`src/rtl/cnt161_seq_ctrl.sv`:
```
// -----------------------------------------------------------------------------
// cnt161_seq_ctrl
//
// Synchronous sequencer for a 74LS161-style 4-bit counter datapath. Drives the
// counter's enable, parallel-load and clear controls from two push buttons.
// The counter reloads synchronously when Q reaches mod_top. This replaces the
// classic asynchronous NAND-feedback clear.
//
// Parameters:
//   DIV          CP cycles per count tick (>= 2)
//   SYNC_STAGES  button synchronizer depth (>= 2)
//
// Ports:
//   CP         in   system clock, shared with the counter datapath
//   CR         in   synchronous active-high reset
//   btn_start  in   async level; a rising edge toggles start/pause
//   btn_clr    in   async level; a rising edge clears
//   preset[3:0]  in   reload value, wired straight to counter D3..D0
//   mod_top[3:0] in   terminal value; Q == mod_top on a tick triggers reload
//   q[3:0]       in   counter Q3..Q0 feedback
//   cnt_en     out  CEP/CET, active-high
//   load_n     out  PE_n, active-low
//   clr_n      out  MR_n, active-low (synchronous clear on the counter)
//   tc_pulse   out  one CP cycle per reload
//   state[2:0] out  FSM state code
//
// Build option:
//   CNT161_SEQ_ONESHOT_EN  when defined, a reload in RUN stops in DONE
//                          instead of free-running.
// -----------------------------------------------------------------------------
module cnt161_seq_ctrl #(
  parameter int unsigned DIV         = 50000000,
  parameter int unsigned SYNC_STAGES = 2
) (
  input  logic       CP,
  input  logic       CR,
  input  logic       btn_start,
  input  logic       btn_clr,
  input  logic [3:0] preset,
  input  logic [3:0] mod_top,
  input  logic [3:0] q,
  output logic       cnt_en,
  output logic       load_n,
  output logic       clr_n,
  output logic       tc_pulse,
  output logic [2:0] state
);

  localparam int unsigned    PW        = $clog2(DIV);
  localparam logic [PW-1:0]  PRESC_MAX = PW'(DIV - 1);

  typedef enum logic [2:0] {
    ST_CLEAR = 3'd0,
    ST_IDLE  = 3'd1,
    ST_LOAD  = 3'd2,
    ST_RUN   = 3'd3,
    ST_PAUSE = 3'd4,
    ST_DONE  = 3'd5
  } state_e;

  state_e              state_q, state_d;
  logic [PW-1:0]       presc_q, presc_d;

  logic [SYNC_STAGES-1:0] start_sync_q, clr_sync_q;
  logic                   start_hist_q, clr_hist_q;
  logic                   start_pulse_q, clr_pulse_q;

  logic tick, at_top, reload;

  // preset goes directly to the counter's D inputs; the controller never
  // needs its value.
  logic unused_preset;
  assign unused_preset = ^preset;

  // ---------------------------------------------------------------------------
  // Button synchronizers and rising-edge detectors. The edge pulse is
  // registered, so the FSM reacts SYNC_STAGES+1 edges after the first
  // sampling edge.
  // ---------------------------------------------------------------------------
  always_ff @(posedge CP) begin
    if (CR) begin
      // NOTE: the synchronizer and history flops are reset too, otherwise a
      // stale '0' history could fake a rising edge right after reset.
      start_sync_q  <= '0;
      clr_sync_q    <= '0;
      start_hist_q  <= 1'b0;
      clr_hist_q    <= 1'b0;
      start_pulse_q <= 1'b0;
      clr_pulse_q   <= 1'b0;
    end else begin
      start_sync_q  <= {start_sync_q[SYNC_STAGES-2:0], btn_start};
      clr_sync_q    <= {clr_sync_q[SYNC_STAGES-2:0], btn_clr};
      start_hist_q  <= start_sync_q[SYNC_STAGES-1];
      clr_hist_q    <= clr_sync_q[SYNC_STAGES-1];
      start_pulse_q <= start_sync_q[SYNC_STAGES-1] & ~start_hist_q;
      clr_pulse_q   <= clr_sync_q[SYNC_STAGES-1] & ~clr_hist_q;
    end
  end

  // ---------------------------------------------------------------------------
  // Tick / reload decode. A clear pulse in the same cycle cancels both
  // count and reload, so the counter is left alone while clear takes over.
  // ---------------------------------------------------------------------------
  assign tick   = (state_q == ST_RUN) && (presc_q == PRESC_MAX);
  assign at_top = (q == mod_top);
  assign reload = tick && at_top && !clr_pulse_q;

  // ---------------------------------------------------------------------------
  // FSM: state register
  // ---------------------------------------------------------------------------
  always_ff @(posedge CP) begin
    // NOTE: sequential state uses non-blocking assignments so every flop
    // samples the pre-edge values, independent of block ordering.
    if (CR) state_q <= ST_CLEAR;
    else    state_q <= state_d;
  end

  // ---------------------------------------------------------------------------
  // FSM: next-state logic. Clear has priority over everything else.
  // ---------------------------------------------------------------------------
  always_comb begin
    // NOTE: default assignment first so no path leaves state_d unassigned,
    // which would infer a latch.
    state_d = state_q;
    if (clr_pulse_q) begin
      state_d = ST_CLEAR;
    end else begin
      unique case (state_q)
        ST_CLEAR: state_d = ST_IDLE;
        ST_IDLE:  if (start_pulse_q) state_d = ST_LOAD;
        ST_LOAD:  state_d = ST_RUN;
        ST_RUN: begin
`ifdef CNT161_SEQ_ONESHOT_EN
          if (reload)             state_d = ST_DONE;
          else if (start_pulse_q) state_d = ST_PAUSE;
`else
          if (start_pulse_q)      state_d = ST_PAUSE;
`endif
        end
        ST_PAUSE: if (start_pulse_q) state_d = ST_RUN;
`ifdef CNT161_SEQ_ONESHOT_EN
        ST_DONE:  if (start_pulse_q) state_d = ST_LOAD;
`endif
        default:  state_d = ST_CLEAR;
      endcase
    end
  end

  // ---------------------------------------------------------------------------
  // Prescaler: runs only in RUN, frozen in PAUSE (so resume keeps the phase),
  // zero everywhere else, which also clears it on LOAD -> RUN.
  // ---------------------------------------------------------------------------
  always_comb begin
    presc_d = '0;
    if (state_q == ST_RUN) begin
      presc_d = (presc_q == PRESC_MAX) ? '0 : presc_q + PW'(1);
    end else if (state_q == ST_PAUSE) begin
      presc_d = presc_q;
    end
  end

  always_ff @(posedge CP) begin
    if (CR) presc_q <= '0;
    else    presc_q <= presc_d;
  end

  // ---------------------------------------------------------------------------
  // FSM: output decode. cnt_en and a reload are mutually exclusive because
  // they require opposite values of at_top.
  // ---------------------------------------------------------------------------
  always_comb begin
    clr_n    = (state_q != ST_CLEAR);
    load_n   = !((state_q == ST_LOAD) || reload);
    cnt_en   = tick && !at_top && !clr_pulse_q;
    tc_pulse = reload;
    state    = state_q;
  end

endmodule

```
`config.mk`:
```
export PLATFORM = asap7
export DESIGN_NAME = cnt161_seq_ctrl
export DESIGN_NICKNAME = d
export VERILOG_FILES = /design/src/rtl/cnt161_seq_ctrl.sv
export SDC_FILE = /design/constraint.sdc
export NUM_CORES = 1
export LEC_CHECK = 0
export CAP_MARGIN = 20
export CORE_ASPECT_RATIO = 0.6
export CORE_MARGIN = 2.5
export CORE_UTILIZATION = 30
export CORNER = WC
export CTS_CLUSTER_DIAMETER = 50
export DETAILED_ROUTE_END_ITERATION = 12
export DONT_BUFFER_PORTS = 1
export PLACE_DENSITY = 0.48
export SYNTH_ARGS = -nofsm -noshare
export SYNTH_HDL_FRONTEND = slang
export SYNTH_SLANG_ARGS = --single-unit
export TNS_END_PERCENT = 10
```
`constraint.sdc`:
```
# times in ps, capacitances in fF
create_clock -name CP -period 415 [get_ports CP]
set_input_delay 83 -clock CP [delete_from_list [all_inputs] [get_ports CP]]
set_output_delay 83 -clock CP [all_outputs]
set_load 10 [all_outputs]
```
==> impl_results.md <==
* Fin util at roughly two fifths
* M4 routed WL at 51 µm
* Slew Limit Fails at 0
* Clock Latency Late Sink at roughly 83 ps
* Worst slew pin tran at around 150 ps
* Synth area leader: DFFHQNx1
* DP Cell Count at roughly 320
* Worst Setup Start Kind: register
* Max Root-Sink Buffers at 2
* Vias in the first global route at between 1500 and 2000
* Reg power frac at between 40% and 50%
* Per-cell routed wire length at 1.97 µm
* Synth area leaders: DFFHQNx1 37%, OR4x1 7.6%, NOR2x1 5.6%
* Setup slack after layout at -108 ps
* R2R Path Start: presc_q[0]
* # port buffers at 0
* Worst setup startpoint: presc_q[0]
* Setup Skew at about 6.3 ps
* Slowest-stage cell, CP: OR4x1
* DRT M2 WL at 344 µm
* I/O pins at 23
* Total CTS buffers at 5
* GRT Util Overall at under 10%
* Required time of the worst setup path at 332 ps
* Max-cap violations at 0
* Setup crit end kind: primary output
* Core Area at between 90 and 100 µm²
* Post-synthesis cell type count at 35
* WP data arrival at about 440 ps
* PwrDens at between 4000 and 5000 nW/µm²
* Post-route ant nets at 0
* Routability cong. at around 0.56
* Post-synthesis sequential area ratio at 36.5%
* RSZ-0062 raised after global routing: yes
* N_diodes at 0
* Die area at about 230 µm²
* Number of synthesized register bits at 37
* Finished Layout Cells at approximately 330
* Grt total ovfl at 0
* Post-DP HPWL at 506 µm
* Origin of the worst min-delay path: CR
* Via count at around 2200
* Die H at roughly 13 µm
* Ratio of cells with drive above 1 in the final layout at 41.8%
* Max incr delay on CP at between 80 and 90 ps
* Synth Cell Area at slightly below 30 µm²
* TritonRoute pass-1 iters at 4
* Post-Syn Nets at approximately 250
* Hold Fails Final Rpt at 0
* Post-Synthesis Cells at about 230
* Fmax at 1.91 GHz
* Share of Yosys cell area claimed by the top area cell type at between 30 and 40%
* Crit path max fanout at 2
* Critical path type: register to primary output
* Worst VDD drop at 1.55 mV
* Mean post-synth cell area at 0.129 µm²
* Register clock-pin slew on the reported worst setup and hold paths at 36 ps
* Via density at ~6.7
* First-pass GRT wire length at just over 1 mm
* CTS root buf: BUFx4
* Hold Crit Class: input port to register
* Relative max-transition margin at roughly 53%
* DIE WIDTH at 17.8 µm
* Clk sinks at 37
* Cell Int Power at approximately 0.00014 W
* Final nets at around 300
* Crit-path cells: OR4x1 > NOR3x2 > AND3x1 > AND4x2 > NOR2x2 > BUFx6f
* Initial core utilization at 31.8%
* Status: complete, but fails checks
* Violated checks: negative setup slack
* DRC errors left at 0
* Clock power share at between 40% and 50%
* Leak at between 400 and 500 nW
* Area Growth Syn to Fin at 22.1%
* DR WL M3 at 234 µm
* Initial DRC count at 39
* Fin crit share at 126%
* Largest net degree at the start of global routing at 16
* Final setup violating endpoints at 21
* CTS H-tree lvls at 2
* Setup WS pre-CTS at -34.1 ps
* Psw at around 0.000035 W
* Final Routed Wirelength at 659 µm
* Min Tclk post-route at 523 ps
* Combinational Power Share at slightly below 5%
* Filler cells at about 450
* Synth warn at 1
* Switching share of power at around a fifth
* # rows at 27
* CTS tree: built
[placed cells by master (no fill, tap or decap), types with 4 or more instances in the layout]
cell type	n
OA21x2	6
BUFx4	5
AO21x1	12
NAND2x1	5
OA211x2	4
OAI21x1	7
NOR2x1	18
OR3x1	19
OR2x2	4
INVx1	15
INVx2	4
XOR2x2	6
AND3x1	7
AOI21x1	12
XNOR2x2	4
DFFHQNx1	37
BUFx2	50
OR4x1	22
AND2x2	9
BUFx3	7
[synth_stat cells]
master and count:
OA21x2 6, XNOR2x2 4, AO32x1 1, INVx1 18, OR3x2 1, OR4x2 1
XOR2x2 6, AO33x2 1, AOI221x1 1, OAI21x1 7, OA211x2 4, OR2x2 4
NOR3x1 1, OAI22x1 1, AOI21x1 12, AND3x1 7, AND5x1 1, DFFHQNx1 37
BUFx2 15, OR2x4 1, AND4x1 3, NOR2x1 19, OR5x2 1, NAND2x1 5
BUFx6f 1, OR4x1 22, AO31x2 2, OA22x2 1, AO21x1 12, OR5x1 2
BUFx3 1, INVx2 1, OR3x1 19, AOI211x1 2, AND2x2 9
[state kept, by name (all words and copies together), names as in the netlist]
name	count
start_sync_q	2
clr_pulse_q	1
presc_q	26
state	3
start_hist_q	1
clr_hist_q	1
start_pulse_q	1
clr_sync_q	2
[cell families after synthesis]
| logic type | count (synthesis) | synth area share [%] |
|---|---|---|
| XOR/XNOR | 10 | 5.43 |
| AND/OR/NAND/NOR | 96 | 30.6 |
| AO/OA/AOI/OAI | 50 | 20.0 |
| buffers and inverters | 36 | 7.36 |
| flip-flops | 37 | 36.5 |
[power by group through the flow]
stage | Clock, W | Sequential (W) | Combinational, W
after floorplan | 0 | 0.0000873 | 0.00000758
after global placement | 0 | 0.0000873 | 0.00000731
after detailed placement | 0 | 0.0000873 | 0.00000731
after CTS | 0.0000827 | 0.0000839 | 0.00000865
after global routing | 0.0000866 | 0.0000838 | 0.00000902
final | 0.0000817 | 0.0000839 | 0.00000858
[critical path, delay by kind of cell, from the launching register on]
kind                   cells  cell delay (ps)
buffers and inverters      1               36
flip-flops                 1               85
AND/OR/NAND/NOR            5              235
[repair_timing]
item,CTS,global route
gates resized for setup,4,0
pin swaps,2,0
setup buffers,2,0
hold endpoints to repair,17,0
gates cloned,0,0
endpoints found under the setup margin,20,22
hold buffers,3,0
[routing by layer]
metal | global-route usage (%) | up-vias
M3 | 4.89 | 107
M7 | 0 | -
M4 | 1.61 | 29
M5 | 1.23 | 2
M6 | 0 | 0
M2 | 9.76 | 1188
M1 | - | 908
[worst paths after layout]
kind | depth (start not counted) | to | slack (ps)
worst max-delay path | 6 | load_n | -108
worst min-delay path | 2 | presc_q[18] | 21
worst max register to register | 7 | presc_q[21] | -59
worst min register to register | 1 | start_sync_q[1] | 72
[through the flow]
step                 power, W  TNS (ps)  cell area, µm²  hold slack [ps]
floorplan           0.0000948      -261            29.8             71.7
global placement    0.0000946      -306            34.3             70.5
detailed placement  0.0000946      -240            34.3             70.8
CTS                  0.000175     -1009            36.1             19.8
global route         0.000179     -1242            36.1             15.5
finish               0.000174      -961            36.1             21.4
[layout make-up]
cell class / instances / area (µm²) / share of cell area [%]
repair buffers: 60 / 4.67 / 12.9
multi-input cells: 156 / 16.8 / 46.5
clock buffers: 8 / 1.36 / 3.76
inverters: 19 / 0.889 / 2.47
flip-flops and latches: 37 / 10.8 / 29.9
well taps: 54 / 1.57 / 4.37
(Power assumes the default switching activity.)
